===== src/rtl/display_pkg.sv =====
// display_pkg: digit width, special codes and packed-word digit extraction
package display_pkg;
  localparam int DIGIT_W = 4;
  localparam int MAX_DIGITS = 64;
  localparam int PW = DIGIT_W * MAX_DIGITS;
  localparam logic [DIGIT_W-1:0] CODE_DP = 4'hA;
  localparam logic [DIGIT_W-1:0] CODE_BLANK = 4'hF;
  // callers widen their word to PW bits, so at most MAX_DIGITS digits are supported
  function automatic logic [DIGIT_W-1:0] digit_at(input logic [PW-1:0] w, input int i);
    return w[i*DIGIT_W +: DIGIT_W];
  endfunction
endpackage


===== src/rtl/seg_lz_blank.sv =====
// seg_lz_blank: per-digit effective codes with optional leading-zero blanking
module seg_lz_blank
  import display_pkg::*;
#(
  parameter int NUM_DIGITS = 8
) (
  input  logic [DIGIT_W*NUM_DIGITS-1:0] word_i,
  input  logic                          lz_en_i,
  output logic [DIGIT_W*NUM_DIGITS-1:0] code_o
);
  logic [DIGIT_W-1:0] d;
  logic zero_above;
  // walk from the most significant digit down; 4'hA..4'hF count as non-zero
  always_comb begin
    zero_above = 1'b1;
    code_o = '0;
    d = '0;
    for (int i = NUM_DIGITS - 1; i >= 0; i--) begin
      d = digit_at(PW'(word_i), i);
      zero_above = zero_above && (d == 4'h0);
      code_o[i*DIGIT_W +: DIGIT_W] = (lz_en_i && i > 0 && zero_above) ? CODE_BLANK : d;
    end
  end
endmodule


===== src/rtl/seg_scan_ctrl.sv =====
// seg_scan_ctrl: multiplexed 7-segment scan with guard gap and frame-synchronous updates
module seg_scan_ctrl
  import display_pkg::*;
#(
  parameter int NUM_DIGITS   = 8,
  parameter int REFRESH_DIV  = 100000,
  parameter int GUARD_CYCLES = 16
) (
  input  logic                          clk,
  input  logic                          rst,
  input  logic                          load,
  input  logic [DIGIT_W*NUM_DIGITS-1:0] digits_in,
  input  logic                          lz_en,
  output logic [DIGIT_W-1:0]            Q,
  output logic [NUM_DIGITS-1:0]         anode,
  output logic                          frame_start,
  output logic                          pending
);
  localparam int CW = $clog2(REFRESH_DIV);
  localparam int IW = NUM_DIGITS > 1 ? $clog2(NUM_DIGITS) : 1;
  localparam int WW = DIGIT_W * NUM_DIGITS;

  logic [CW-1:0] div_cnt_q, div_cnt_d;
  logic [IW-1:0] idx_q, idx_d;
  logic [WW-1:0] pend_q, pend_d, disp_q, disp_d, eff;
  logic pending_q, pending_d;
  logic [DIGIT_W-1:0] q_q, q_d;
  logic [NUM_DIGITS-1:0] anode_q, anode_d;
  logic fs_q, fs_d;
  logic wrap_slot, wrap_frame;

  assign wrap_slot  = div_cnt_q == CW'(REFRESH_DIV - 1);
  assign wrap_frame = wrap_slot && idx_q == IW'(NUM_DIGITS - 1);

  seg_lz_blank #(.NUM_DIGITS(NUM_DIGITS)) u_lz (
    .word_i  (disp_d),
    .lz_en_i (lz_en),
    .code_o  (eff)
  );

  // outputs are precomputed from next-state values so they line up with the held count
  always_comb begin
    div_cnt_d = wrap_slot ? '0 : div_cnt_q + CW'(1);
    idx_d = wrap_frame ? '0 : wrap_slot ? idx_q + IW'(1) : idx_q;
    pend_d = load ? digits_in : pend_q;
    disp_d = wrap_frame ? (load ? digits_in : pending_q ? pend_q : disp_q) : disp_q;
    pending_d = wrap_frame ? 1'b0 : (load | pending_q);
    q_d = digit_at(PW'(eff), int'(idx_d));
    anode_d = div_cnt_d < CW'(GUARD_CYCLES) ? '1 : ~(NUM_DIGITS'(1) << idx_d);
    fs_d = div_cnt_d == '0 && idx_d == '0;
  end

  always_ff @(posedge clk or posedge rst) begin
    if (rst) begin
      div_cnt_q <= '0;
      idx_q <= '0;
      pend_q <= '0;
      disp_q <= {NUM_DIGITS{CODE_BLANK}};
      pending_q <= 1'b0;
      q_q <= CODE_BLANK;
      anode_q <= '1;
      fs_q <= 1'b0;
    end else begin
      div_cnt_q <= div_cnt_d;
      idx_q <= idx_d;
      pend_q <= pend_d;
      disp_q <= disp_d;
      pending_q <= pending_d;
      q_q <= q_d;
      anode_q <= anode_d;
      fs_q <= fs_d;
    end
  end

  assign Q = q_q;
  assign anode = anode_q;
  assign frame_start = fs_q;
  assign pending = pending_q;
endmodule


===== config.mk =====
export PLATFORM = asap7
export DESIGN_NAME = seg_scan_ctrl
export DESIGN_NICKNAME = d
export VERILOG_FILES = /design/src/rtl/display_pkg.sv /design/src/rtl/seg_lz_blank.sv /design/src/rtl/seg_scan_ctrl.sv
export SDC_FILE = /design/constraint.sdc
export NUM_CORES = 1
export LEC_CHECK = 0
export BUFFER_PORTS_ARGS = -buffer_cell BUFx4_ASAP7_75t_R
export CORE_ASPECT_RATIO = 0.7
export CORE_UTILIZATION = 60
export CORNER = BC
export CTS_CLUSTER_DIAMETER = 10
export DETAILED_ROUTE_END_ITERATION = 6
export GPL_ROUTABILITY_DRIVEN = 0
export PLACE_DENSITY = 0.94
export REMOVE_ABC_BUFFERS = 1
export SYNTH_ARGS = -nofsm -noshare
export SYNTH_HDL_FRONTEND = slang
export SYNTH_SLANG_ARGS = --single-unit

===== constraint.sdc =====
# times in ps, capacitances in fF
create_clock -name clk -period 560 [get_ports clk]
set_clock_uncertainty 15 [all_clocks]
set_input_delay 56 -clock clk [delete_from_list [all_inputs] [get_ports clk]]
set_output_delay 56 -clock clk [all_outputs]
set_load 2 [all_outputs]

* After elaboration in Yosys (flattened, before gate mapping)
Cells that the tools add are included.
Word-level totals: logic and storage cells 56, output and inout bits 14, bits in latches 0, register bits after elaboration 98, memories kept 0, bits of input ports 36, bits in read-only memories 0, bits in writable memories 0
Operators by class: shift-type cells 2, divide/modulo/power cells 0, multipliers 0, reductions and logical operators 24, order comparisons 1, bitwise gates (word level) 2, multiplexer cells 15, equal/unequal tests 2, add/sub/neg operators 2
Operators with widths (number):
- $shiftx A256 B6 Y4 | 1
- $mux W32 | 3
- $logic_not A4 Y1 | 7
- $mux W4 | 7
- $add A17 B1 Y17 const B | 1
- $eq A17 B17 Y1 const B | 1
- $logic_not A17 Y1 | 1
- $lt A17 B5 Y1 const B | 1
- $mux W17 | 1
- $logic_and A1 B1 Y1 | 15
- $mux W8 | 1
- $not A8 Y8 | 1
- $shl A1 B3 Y8 const A | 1
- $mux W3 | 2
- $add A3 B1 Y3 const B | 1
- $eq A3 B3 Y1 const B | 1
- $logic_not A3 Y1 | 1
- $mux W1 | 1
- $or A1 B1 Y1 | 1

* Longest topological paths before layout
Gate-level depths: netlist of run 1.
depth after elaboration 13, gate-level depth with buffers 12, mapped depth without buffers 9

* Modules after synthesis
From an unflattened synthesis of run 1, not the netlist that was laid out.
Second synthesis, totals: cell total of the unflattened synthesis 516, area total of the unflattened synthesis 75.729 um^2
By module, submodules not included:
- seg_scan_ctrl | seq. area each 37.150 um^2, cells each 459, area an instance 70.946 um^2, times used 1
- seg_lz_blank | seq. area each 0.000 um^2, cells each 57, area an instance 4.782 um^2, times used 1

* Worst setup path before layout of run 1
No wires, ideal clock.
path type flip-flop to flip-flop, start point register div_cnt_q[0], end point register fs_q (netlist: frame_start), setup time 14.9 ps, slack 200.1 ps, stages on the path, launching flop included 11, period minus slack after synthesis 359.9 ps, buffers on the path 1, required time 530.1 ps, arrival time 330.0 ps, cell sequence DFFASRHQNx1 > OR5x1 > BUFx6f > OR5x1 > OR4x2 > OR4x2 > OA21x2 > OR5x1 > OR3x2 > INVx1 > AND4x2
Between the ends: word-level cells in the longest chain between the ends 5, elaborated cells on any way between the ends 9, classes of those cells add/sub (1); eq/ne (1); mux (3); reduce/logical (4)
RTL lines:
- start: declaration | line seg_scan_ctrl.sv:23 | logic [CW-1:0] div_cnt_q, div_cnt_d;
- start signal: assignment | line seg_scan_ctrl.sv:64 | div_cnt_q <= div_cnt_d;
- branches (longest 4 deep; another with $add A17 B1 Y17)
- $logic_and A1 B1 Y1 * | line seg_scan_ctrl.sv:50 | fs_d = div_cnt_d == '0 && idx_d == '0;
- net fs_d | line seg_scan_ctrl.sv:29 | logic fs_q, fs_d;
- end signal: assignment | line seg_scan_ctrl.sv:71 | fs_q <= fs_d;
- end: declaration | line seg_scan_ctrl.sv:29
Mark *: on every way through the listed nets, which the timed path passes. A chain may end at the register's enable or synchronous reset.

* Final worst setup path of run 1
start point register div_cnt_q[12], end point register q_q[2] (netlist: Q[2])
Between the ends: word-level cells in the longest chain between the ends 13, elaborated cells on any way between the ends 33, classes of those cells eq/ne (1); shift (1); mux (10); reduce/logical (21)
RTL lines:
- $eq A17 B17 Y1 * | line seg_scan_ctrl.sv:32 | assign wrap_slot = div_cnt_q == CW'(REFRESH_DIV - 1);
- $logic_and A1 B1 Y1 | line seg_scan_ctrl.sv:33 | assign wrap_frame = wrap_slot && idx_q == IW'(NUM_DIGITS - 1);
- $mux W32 | line seg_scan_ctrl.sv:46 | disp_d = wrap_frame ? (load ? digits_in : pending_q ? pend_q : disp_q) : disp_q;
- $logic_not A4 Y1 | line seg_lz_blank.sv:20 | zero_above = zero_above && (d == 4'h0);
- $logic_and A1 B1 Y1 (6 in series) | line seg_lz_blank.sv:20
- $logic_and A1 B1 Y1 | line seg_lz_blank.sv:21 | code_o[i*DIGIT_W +: DIGIT_W] = (lz_en_i && i > 0 && zero_above) ? CODE_BLANK : d;
- $mux W4 | line seg_lz_blank.sv:21
- $shiftx A256 B6 Y4 * | line display_pkg.sv:10 | return w[i*DIGIT_W +: DIGIT_W];
- net q_d[2] | line seg_scan_ctrl.sv:27 | logic [DIGIT_W-1:0] q_q, q_d;
- end signal: assignment | line seg_scan_ctrl.sv:69 | q_q <= q_d;
- end: declaration | line seg_scan_ctrl.sv:27
The timed path passes the listed nets; every way through them passes the cells marked *.

==> impl_results.md, run 1 <==
* Outcome: complete, no violations
* Max-cap violations at 0
* Worst skew pair latency at 50 ps
* Total GRT Usage at 10.1%
* Num CTS Buffers at 9
* Row count at 34
* Routed wire per std cell at 1.94 um
* Final Worst Setup Slack at 120 ps
* Final #Nets at 680
* Post-synthesis cell type count at 35
* Initial Utilization at 61.6%
* Max FO, Critical Path at 20
* CP startpoint: div_cnt_q[12]$_DFF_PP0_
* Seq/Total Area, Yosys at 49.3%
* Global-route wire length before repair at 2.27 mm
* Slew headroom at 12.7%
* Final setup violation count at 0
* Worst Setup EP: Q[2]$_DFF_PP1_
* Worst VDD drop at 0.00161 V
* WL final at 1.39 mm
* Avg Inst Size Synth at 0.148 um^2
* Mapped Area at 75.4 um^2
* Final worst-path cycle share at 78.6%
* DR pass1 iterations at 4
* Leak at 47.5 nW
* Clk pin slew, worst setup/hold paths at 20 ps
* FF-to-FF path depth at 10
* Flops & latches, synth at 98
* RR Endpoint: Q[2]$_DFF_PP1_
* Tmin final at 440 ps
* Cts hold-fix bufs at 0
* Reg2reg start: div_cnt_q[12]$_DFF_PP0_
* Setup WS pre-CTS at 132 ps
* CP Capture Type: flip-flop
* DR iter-0 viols at 131
* CTS root buffer: BUFx4
* Final Hold Vio Count at 0
* Diodes inserted at 0
* Drt via density at 7.12
* Pwr Density at 5050 nW/um^2
* Final instance area at 87.1 um^2
* Total clock sinks at 98
* Htree depth at 3
* Via count at 5097
* Longest Clk Path Bufs at 2
* Total die area at 175 um^2
* Number of routed nets with antenna violations at 0
* CORE AREA at 122 um^2
* Power after layout at 440 uW
* IO buf count at 49
* Chip Height at 11.4 um
* Arr. time, crit path at 461 ps
* Post-CTS resize count at 0
* Largest net degree at the start of global routing at 99
* DR DRC count at 0
* Area Growth Syn to Fin at 15.5%
* Vias in the first global route at 4631
* Most used DFF post-synth: DFFASRHQNx1
* RSZ-0062 raised after global routing: no
* Fmax at 2.27 GHz
* WP data required at 581 ps
* Final hold slack at 10.9 ps
* Total grt overflow at 0
* Syn Inst Count at 509
* Startpoint types: flip-flop
* Postcts setup bufs at 0
* Max-slew violations at 0
* Share of synthesized registers carrying an async set or reset at 100%
* Sum Neg Setup Slack at 0 ps
* Share of cells above drive strength 1 at 29.9%
* Worst slew pin tran at 279 ps
* Min-Delay Path Class: input pin to flip-flop
* Setup CP Type: flip-flop to flip-flop
* Ports at 50
* Die X at 15.4 um
* CTS tree: done
* Ys Warns at 1
* R2R Setup Slk at 120 ps
* Final HPWL DP at 1.06 mm
* Area after DPL at 85.1 um^2
-- critical path, cell delays in order (launching register included) --
cell and delay [ps]:
DFFASRHQNx1 57, AND4x1 32, AND4x1 63, NAND3x1 64, BUFx3 39, OA31x2 20, AO221x1 28, OR4x1 43
AND4x1 21, OA33x2 30, AOI21x1 10
-- stage by stage --
stage          utilization, %  instances
2_1_floorplan               -        580
3_3_place_gp             69.5        701
3_5_place_dp             69.5        701
4_1_cts                  71.1        716
5_1_grt                  71.1        716
6_report                 71.1        716
-- cells in the final DEF, fill, tap and decap left out, types with 5 or more instances in the layout --
master / n
AND2x2: 26
AND3x1: 8
AND4x1: 16
AO21x1: 36
AO221x1: 6
AOI21x1: 7
BUFx4: 58
DFFASRHQNx1: 98
INVx1: 71
NAND2x1: 38
NAND3x1: 11
NOR2x1: 30
OA21x2: 35
OAI21x1: 11
OR2x2: 20
OR3x1: 5
OR3x2: 9
TIEHIx1: 98
XNOR2x2: 5
XOR2x2: 8
-- final cells by class --
class / count / area (um^2)
Sequential cell: 98 / 37.1
Fill cell: 513 / 35.3
Multi-Input combinational cell: 311 / 33.0
Timing Repair Buffer: 53 / 5.41
Tie cell: 98 / 4.29
Inverter: 73 / 3.22
Tap cell: 68 / 1.98
Clock buffer: 13 / 1.85
Clock inverter: 2 / 0.175
-- Yosys cell counts, types with 4 or more instances --
master / count / share of area [%]
AND2x2: 26 / 3.0
AND3x1: 8 / 0.93
AND4x1: 16 / 2.2
AO21x1: 36 / 4.2
AO221x1: 6 / 1.2
AO22x1: 4 / 0.70
AOI21x1: 7 / 1.1
BUFx2: 25 / 2.4
DFFASRHQNx1: 98 / 49
INVx1: 73 / 4.2
NAND2x1: 38 / 4.4
NAND3x1: 11 / 2.3
NOR2x1: 30 / 3.5
OA21x2: 35 / 4.7
OA22x2: 4 / 0.77
OA33x2: 4 / 0.77
OAI21x1: 11 / 1.7
OR2x2: 20 / 2.3
OR3x1: 5 / 0.58
OR3x2: 9 / 1.2
OR4x1: 4 / 0.54
XNOR2x2: 5 / 1.1
XOR2x2: 8 / 1.7
-- flip-flops by register name (all words and copies together) (netlist names) --
| name | flops |
|---|---|
| disp_q | 32 |
| anode | 8 |
| pend_q | 32 |
| pending | 1 |
| idx_q | 3 |
| Q | 4 |
| div_cnt_q | 17 |
| frame_start | 1 |
-- where the power goes --
group          total, mW  leakage, nW  switching [mW]  internal [mW]
clock network      0.174         1.73          0.0851         0.0887
registers          0.214         11.7         0.00390          0.210
logic             0.0515         34.1          0.0298         0.0216
total              0.440         47.5           0.119          0.321
-- worst min path at each step --
stage	startpoint	endpoint	slack (ps)	cells after the start
floorplan	div_cnt_q[0]$_DFF_PP0_	div_cnt_q[0]$_DFF_PP0_	25	0
global placement	div_cnt_q[0]$_DFF_PP0_	div_cnt_q[0]$_DFF_PP0_	27	0
detailed placement	div_cnt_q[0]$_DFF_PP0_	div_cnt_q[0]$_DFF_PP0_	29	0
CTS	digits_in[2]	pend_q[2]$_DFFE_PP0P_	10	2
global route	digits_in[3]	pend_q[3]$_DFFE_PP0P_	8	2
finish	digits_in[2]	pend_q[2]$_DFFE_PP0P_	11	2
-- per-layer routing --
| metal | part of all wire [%] | wire, um | track usage, % |
|---|---|---|---|
| M2 | 34 | 479 | 24.7 |
| M3 | 48 | 672 | 19.6 |
| M4 | 15 | 208 | 3.09 |
| M5 | 2.2 | 30 | 2.13 |
| M6 | 0 | 0 | 0 |
| M7 | 0 | 0 | 0 |
-- kinds of logic after synthesis --
logic type	after synthesis	synth area share, %
AO/OA/AOI/OAI	116	17.5
other	1	0.0580
flip-flops	98	49.3
AND/OR/NAND/NOR	182	23.5
buffers and inverters	99	6.85
XOR/XNOR	13	2.77
No activity file was read; power rests on OpenSTA's default activity.
==> inputs of run 2 (changes only) <==
==> constraint.sdc (replaced) <==
# times in ps, capacitances in fF
create_clock -name clk -period 445 [get_ports clk]
set_clock_uncertainty 15 [all_clocks]
set_input_delay 44.5 -clock clk [delete_from_list [all_inputs] [get_ports clk]]
set_output_delay 44.5 -clock clk [all_outputs]
set_load 2 [all_outputs]
==> impl_results.md, run 2 (synthesized netlist as in run 1, its figures left out) <==
* # fillers at 556 (was 513)
* Final instance area at 88.6 um^2 (was 87.1 um^2)
* DR DRC count at 0 (unchanged)
* Worst VDD drop at 0.00244 V (was 0.00161 V)
* Startpoint types: flip-flop (unchanged)
* Placed Cells at 705 (was 701)
* Setup CP Type: flip-flop to flip-flop (unchanged)
* Total clock sinks at 98 (unchanged)
* Total GRT Usage at 10.1% (about the same)
* Area Growth Syn to Fin at 17.6% (was 15.5%)
* Num CTS Buffers at 9 (unchanged)
* Pwr Density at 5950 nW/um^2 (was 5050 nW/um^2)
* DR pass1 iterations at 4 (unchanged)
* Tmin final at 398 ps (was 440 ps)
* Die X at 15.4 um (unchanged)
* Leak at 48.2 nW (was 47.5 nW)
* Final Hold Vio Count at 0 (unchanged)
* Total grt overflow at 0 (unchanged)
* Htree depth at 3 (unchanged)
* Diodes inserted at 0 (unchanged)
* Fmax at 2.51 GHz (was 2.27 GHz)
* Largest net degree at the start of global routing at 63 (was 99)
* CTS tree: done (unchanged)
* Non-Filler Instances at 739 (was 716)
* Final HPWL DP at 1.07 mm (was 1.06 mm)
* CTS root buffer: BUFx4 (unchanged)
* Power after layout at 528 uW (was 440 uW)
* Worst slew pin tran at 198 ps (was 279 ps)
* Final worst-path cycle share at 89.4% (was 78.6%)
* DR iter-0 viols at 189 (was 131)
* Slew headroom at 38.1% (was 12.7%)
* CP Capture Type: flip-flop (unchanged)
* Global-route wire length before repair at 2.31 mm (was 2.27 mm)
* Post-CTS resize count at 0 (unchanged)
* Worst skew pair latency at 51 ps (was 50 ps)
* Drt via density at 7.09 (was 7.12)
* Arr. time, crit path at 419 ps (was 461 ps)
* Final Worst Setup Slack at 47.4 ps (was 120 ps)
* Max FO, Critical Path at 15 (was 20)
* RSZ-0062 raised after global routing: no (unchanged)
* Share of cells above drive strength 1 at 32.3% (was 29.9%)
* Postcts setup bufs at 0 (unchanged)
* Max-cap violations at 0 (unchanged)
* Setup WS pre-CTS at 56.5 ps (was 132 ps)
* Top Registers: disp_q (32), pend_q (32), div_cnt_q (17) (unchanged)
* Clk pin slew, worst setup/hold paths at 22 ps (was 20 ps)
* Sum Neg Setup Slack at 0 ps (unchanged)
* Hold path cells at 3 (was 2)
* Final setup violation count at 0 (unchanged)
* Initial Utilization at 61.6% (unchanged)
* Chip Height at 11.4 um (unchanged)
* Via count at 5242 (was 5097)
* Final #Nets at 702 (was 680)
* Max-slew violations at 0 (unchanged)
* IO buf count at 49 (unchanged)
* Row count at 34 (unchanged)
* Ports at 50 (unchanged)
* FF-to-FF path depth at 10 (unchanged)
* Post-layout util at 72.4% (was 71.1%)
* Total die area at 175 um^2 (unchanged)
* Routed wire per std cell at 1.91 um (was 1.94 um)
* Area after DPL at 85.4 um^2 (was 85.1 um^2)
* Outcome: complete, no violations (unchanged)
* Most frequent cells in the layout: DFFASRHQNx1, TIEHIx1, INVx1, BUFx4, NAND2x1 (unchanged)
* Final hold slack at 2.25 ps (was 10.9 ps)
* Min-Delay Path Class: input pin to flip-flop (unchanged)
* Vias in the first global route at 4833 (was 4631)
* WL final at 1.41 mm (was 1.39 mm)
* CORE AREA at 122 um^2 (unchanged)
* Longest Clk Path Bufs at 2 (unchanged)
* Number of routed nets with antenna violations at 0 (unchanged)
* WP data required at 467 ps (was 581 ps)
## run 2: cell count changes in the layout (fill, tap and decap cells not counted)
cell,delta
BUFx2,+18
BUFx12,-4
BUFx3,+4
INVx5,+2
BUFx8,+1
CKINVDCx6p67,+1
INVx3,+1
## run 2: path summary, 6_finish.rpt
check                                            start                      end  slack (ps)
worst min register to register  div_cnt_q[0]$_DFF_PP0_   div_cnt_q[0]$_DFF_PP0_          26
worst max-delay path            div_cnt_q[0]$_DFF_PP0_           Q[1]$_DFF_PP1_          47
worst max register to register  div_cnt_q[0]$_DFF_PP0_           Q[1]$_DFF_PP1_          47
worst min-delay path                     digits_in[11]   pend_q[11]$_DFFE_PP0P_           2
min in group asynchronous                          rst  div_cnt_q[15]$_DFF_PP0_          13
max in group asynchronous                          rst       anode[2]$_DFF_PP1_         294
## run 2: timing repair
action,in CTS,in global routing
setup endpoints to repair,0,0
hold endpoints to repair,17,2
hold buffers,16,2
## run 2: report_power, final
group	internal, mW	switching, mW	total, mW	leakage [nW]
logic	0.0301	0.0387	0.0688	35.2
clock network	0.0694	0.120	0.190	1.30
registers	0.264	0.00490	0.269	11.7
## run 2: critical path, stage by stage, from the launching register on
cell and delay [ps]:
DFFASRHQNx1 57, OR5x1 38, AOI211x1 33, NAND3x1 69, BUFx3 37, NAND3x1 9, AO221x1 22, OR4x1 40
AND4x1 20, OA33x2 29, AOI21x1 10
## run 2: layer usage
layer,global-route usage (%),part of all wire [%],up-vias,wire length (um)
M4,3.12,14,46,203
M3,20.1,49,438,688
M2,24.4,34,2851,479
M1,-,-,1907,-
M7,0,0,-,0
M5,2.13,2.6,0,37
M6,0,0,0,0
## run 2: final cells by class
| type | count | area [um^2] | share of cell area (%) |
|---|---|---|---|
| clock buffers | 10 | 1.09 | 1.23 |
| clock inverters | 6 | 0.802 | 0.905 |
| inverters | 73 | 3.22 | 3.63 |
| multi-input cells | 311 | 33.0 | 37.3 |
| flip-flops and latches | 98 | 37.1 | 41.9 |
| well taps | 68 | 1.98 | 2.24 |
| tie cells | 98 | 4.29 | 4.84 |
| repair buffers | 75 | 7.07 | 7.98 |
==> inputs of run 3 (changes only) <==
--- a/config.mk
+++ b/config.mk
@@ -5,6 +5,7 @@
 export SDC_FILE = /design/constraint.sdc
 export NUM_CORES = 1
 export LEC_CHECK = 0
+export ABC_AREA = 1
 export BUFFER_PORTS_ARGS = -buffer_cell BUFx4_ASAP7_75t_R
 export CORE_ASPECT_RATIO = 0.7
 export CORE_UTILIZATION = 60
@@ -12,8 +13,9 @@
 export CTS_CLUSTER_DIAMETER = 10
 export DETAILED_ROUTE_END_ITERATION = 6
 export GPL_ROUTABILITY_DRIVEN = 0
-export PLACE_DENSITY = 0.94
+export PLACE_DENSITY = 0.93
 export REMOVE_ABC_BUFFERS = 1
 export SYNTH_ARGS = -nofsm -noshare
 export SYNTH_HDL_FRONTEND = slang
 export SYNTH_SLANG_ARGS = --single-unit
+export TNS_END_PERCENT = 1
==> impl_results.md, run 3 <==
* Max FO, Critical Path at 20 (was 15)
* DR pass1 iterations at 4 (unchanged)
* Die X at 16.2 um (was 15.4 um)
* CP Capture Type: flip-flop (unchanged)
* Startpoint types: flip-flop (unchanged)
* DR DRC count at 0 (unchanged)
* Final Hold Vio Count at 0 (unchanged)
* Post-synthesis adder-cell area fraction at 0% (unchanged)
* WP data required at 465 ps (was 467 ps)
* Most frequent cell after synthesis: DFFASRHQNx1 (unchanged)
* Wl on M2 at 562 um (was 479 um)
* Initial Utilization at 61.4% (was 61.6%)
* Largest cells by area after synthesis: DFFASRHQNx1, NOR2x1, OAI21x1 (was DFFASRHQNx1, OA21x2, NAND2x1)
* Drt via density at 6.66 (was 7.09)
* Top Registers: disp_q (32), pend_q (32), div_cnt_q (17) (unchanged)
* Worst slew pin tran at 161 ps (was 198 ps)
* Final instance area at 97.2 um^2 (was 88.6 um^2)
* Pint at 412 uW (was 364 uW)
* Placed Cells at 808 (was 705)
* Avg Inst Size Synth at 0.138 um^2 (was 0.148 um^2)
* Worst VDD drop at 0.00237 V (was 0.00244 V)
* Tmin final at 416 ps (was 398 ps)
* Number of routed nets with antenna violations at 0 (unchanged)
* Share of cells above drive strength 1 at 23.9% (was 32.3%)
* CORE AREA at 137 um^2 (was 122 um^2)
* Max-slew violations at 0 (unchanged)
* Vias in the first global route at 5352 (was 4833)
* Largest net degree at the start of global routing at 67 (was 63)
* Num CTS Buffers at 9 (unchanged)
* DR iter-0 viols at 107 (was 189)
* Diodes inserted at 0 (unchanged)
* RSZ-0062 raised after global routing: no (unchanged)
* Setup CP Type: flip-flop to flip-flop (unchanged)
* Post-synthesis simple-gate area fraction at 27.3% (was 23.5%)
* Global-route wire length before repair at 2.55 mm (was 2.31 mm)
* Synth top cells by count: DFFASRHQNx1, INVx1, NOR2x1 (was DFFASRHQNx1, INVx1, NAND2x1)
* Arr. time, crit path at 436 ps (was 419 ps)
* Leak at 48.9 nW (was 48.2 nW)
* Seq pwr share at 46.6% (was 51.0%)
* Area after DPL at 93.8 um^2 (was 85.4 um^2)
* Power after layout at 584 uW (was 528 uW)
* Max-cap violations at 0 (unchanged)
* Net load switching power at 173 uW (was 164 uW)
* Longest Clk Path Bufs at 2 (unchanged)
* Clk pin slew, worst setup/hold paths at 23 ps (was 22 ps)
* Final setup violation count at 0 (unchanged)
* Total clock sinks at 98 (unchanged)
* Combinational family with the most area after synthesis: simple AND/OR/NAND/NOR gates (unchanged)
* Area leader, netlist: DFFASRHQNx1 (unchanged)
* Total GRT Usage at 10.2% (was 10.1%)
* Non-Filler Instances at 843 (was 739)
* Clk pwr share at 37.2% (was 35.9%)
* Post-synthesis cell type count at 33 (was 35)
* Htree depth at 3 (unchanged)
* Pwr Density at 6010 nW/um^2 (was 5950 nW/um^2)
* Final #Nets at 802 (was 702)
* Row count at 36 (was 34)
* Sw Share at 29.6% (was 31.1%)
* Min-Delay Path Class: input pin to async pin (was input pin to flip-flop)
* M3 WL at 756 um (was 688 um)
* Ports at 50 (unchanged)
* Flops & latches, synth at 98 (unchanged)
* IO buf count at 49 (unchanged)
* Outcome: complete, no violations (unchanged)
* Worst skew pair latency at 50 ps (was 51 ps)
* Chip Height at 11.9 um (was 11.4 um)
* Syn Inst Count at 609 (was 509)
* Most used DFF post-synth: DFFASRHQNx1 (unchanged)
* Final worst-path cycle share at 93.5% (was 89.4%)
* Total grt overflow at 0 (unchanged)
* Comb power frac at 16.2% (was 13.0%)
* Fmax at 2.40 GHz (was 2.51 GHz)
* Share of synthesized registers carrying an async set or reset at 100% (unchanged)
* Setup WS pre-CTS at 43.4 ps (was 56.5 ps)
* Routed wire per std cell at 1.81 um (was 1.91 um)
* CTS root buffer: BUFx4 (unchanged)
* Area Growth Syn to Fin at 15.6% (was 17.6%)
* Top cell type's share of synthesized area at 44.2% (was 49.3%)
* Compound-Gate Fraction of Synth Area at 18.8% (was 17.5%)
* WL M4 at 164 um (was 203 um)
* Final hold slack at 2.56 ps (was 2.25 ps)
* Final HPWL DP at 1.15 mm (was 1.07 mm)
* CTS tree: done (unchanged)
* Sum Neg Setup Slack at 0 ps (unchanged)
* Via count at 5614 (was 5242)
* Seq/Total Area, Yosys at 44.2% (was 49.3%)
* Final Worst Setup Slack at 28.9 ps (was 47.4 ps)
* Ys Warns at 1 (unchanged)
* Post-layout util at 71.0% (was 72.4%)
* Xor and xnor area share after synthesis at 1.53% (was 2.77%)
* Post-CTS resize count at 0 (unchanged)
* Mapped Area at 84.1 um^2 (was 75.4 um^2)
* WL final at 1.53 mm (was 1.41 mm)
* Most frequent cells in the layout: DFFASRHQNx1, TIEHIx1, INVx1, NOR2x1, BUFx4 (was DFFASRHQNx1, TIEHIx1, INVx1, BUFx4, NAND2x1)
* Slew headroom at 49.7% (was 38.1%)
* Total die area at 192 um^2 (was 175 um^2)
==> run 3: changes by cell type after synthesis, moves of 16 or more <==
cell     previous run  this run
INVx1              73        97
OAI21x1            11        42
AO21x1             36        53
OA21x2             35        17
AOI21x1             7        31
OR2x2              20         3
NOR2x1             30        72
NAND2x1            38        54
==> run 3: cell type report <==
| cell class | count | area [um^2] |
|---|---|---|
| tie | 98 | 4.29 |
| sequential | 98 | 37.1 |
| tap | 72 | 2.10 |
| fill | 646 | 39.8 |
| inverter | 105 | 4.78 |
| timing repair buffer | 73 | 6.88 |
| multi-input combinational | 381 | 40.0 |
| clock buffer | 14 | 1.81 |
| clock inverter | 2 | 0.190 |
==> run 3: kinds of logic (layout without fill, tap and decap cells) <==
| group | Yosys count | in the layout |
|---|---|---|
| xor+xnor | 8 | 8 |
| flops | 98 | 98 |
| simple gates | 223 | 223 |
| buf+inv | 129 | 194 |
| compound gates | 150 | 150 |
| other cells | 1 | 98 |
==> run 3: critical path, stage by stage (launching register included) <==
cell and delay (ps):
DFFASRHQNx1 62, INVx1 21, NOR3x1 13, NAND2x1 19
NOR3x2 23, NAND2x2 32, NOR2x2 32, INVx2 46
NAND2x1 13, OA21x2 19, OR4x1 49, NOR3x2 21
OAI21x1 11, AOI21x1 10
==> run 3: path summary, 6_finish.rpt <==
check                                             start                endpoint  slack, ps  cells past startpoint
worst max-delay path            div_cnt_q[12]$_DFF_PP0_          Q[2]$_DFF_PP1_         29                     13
worst min-delay path                                rst  pend_q[22]$_DFFE_PP0P_          3                      2
worst max register to register  div_cnt_q[12]$_DFF_PP0_          Q[2]$_DFF_PP1_         29                     13
worst min register to register   pend_q[30]$_DFFE_PP0P_  pend_q[30]$_DFFE_PP0P_         25                      1
max in group asynchronous                           rst    disp_q[26]$_DFF_PP1_        288                      3
min in group clk                                   load  pend_q[30]$_DFFE_PP0P_          3                      2
==> run 3: routing by layer <==
| metal | global-route usage (%) | part of all wire (%) | vias up |
|---|---|---|---|
| M1 | - | - | 2122 |
| M2 | 24.7 | 37 | 3068 |
| M3 | 20.5 | 50 | 382 |
| M4 | 2.58 | 11 | 42 |
| M5 | 2.19 | 2.9 | 0 |
| M6 | 0 | 0 | 0 |
| M7 | 0 | 0 | - |
==> run 3: power groups by stage <==
stage / combinational [mW] / sequential [mW] / clock [mW]
floorplan: 0.0665 / 0.280 / 0
global placement: 0.0888 / 0.280 / 0
detailed placement: 0.0901 / 0.280 / 0
CTS: 0.0944 / 0.272 / 0.218
global route: 0.0998 / 0.273 / 0.226
finish: 0.0948 / 0.272 / 0.217
==> run 3: what timing repair did <==
| action | in CTS | in global routing |
|---|---|---|
| hold endpoints to repair | 19 | 0 |
| setup buffers | 0 | 0 |
| hold buffers | 19 | 0 |
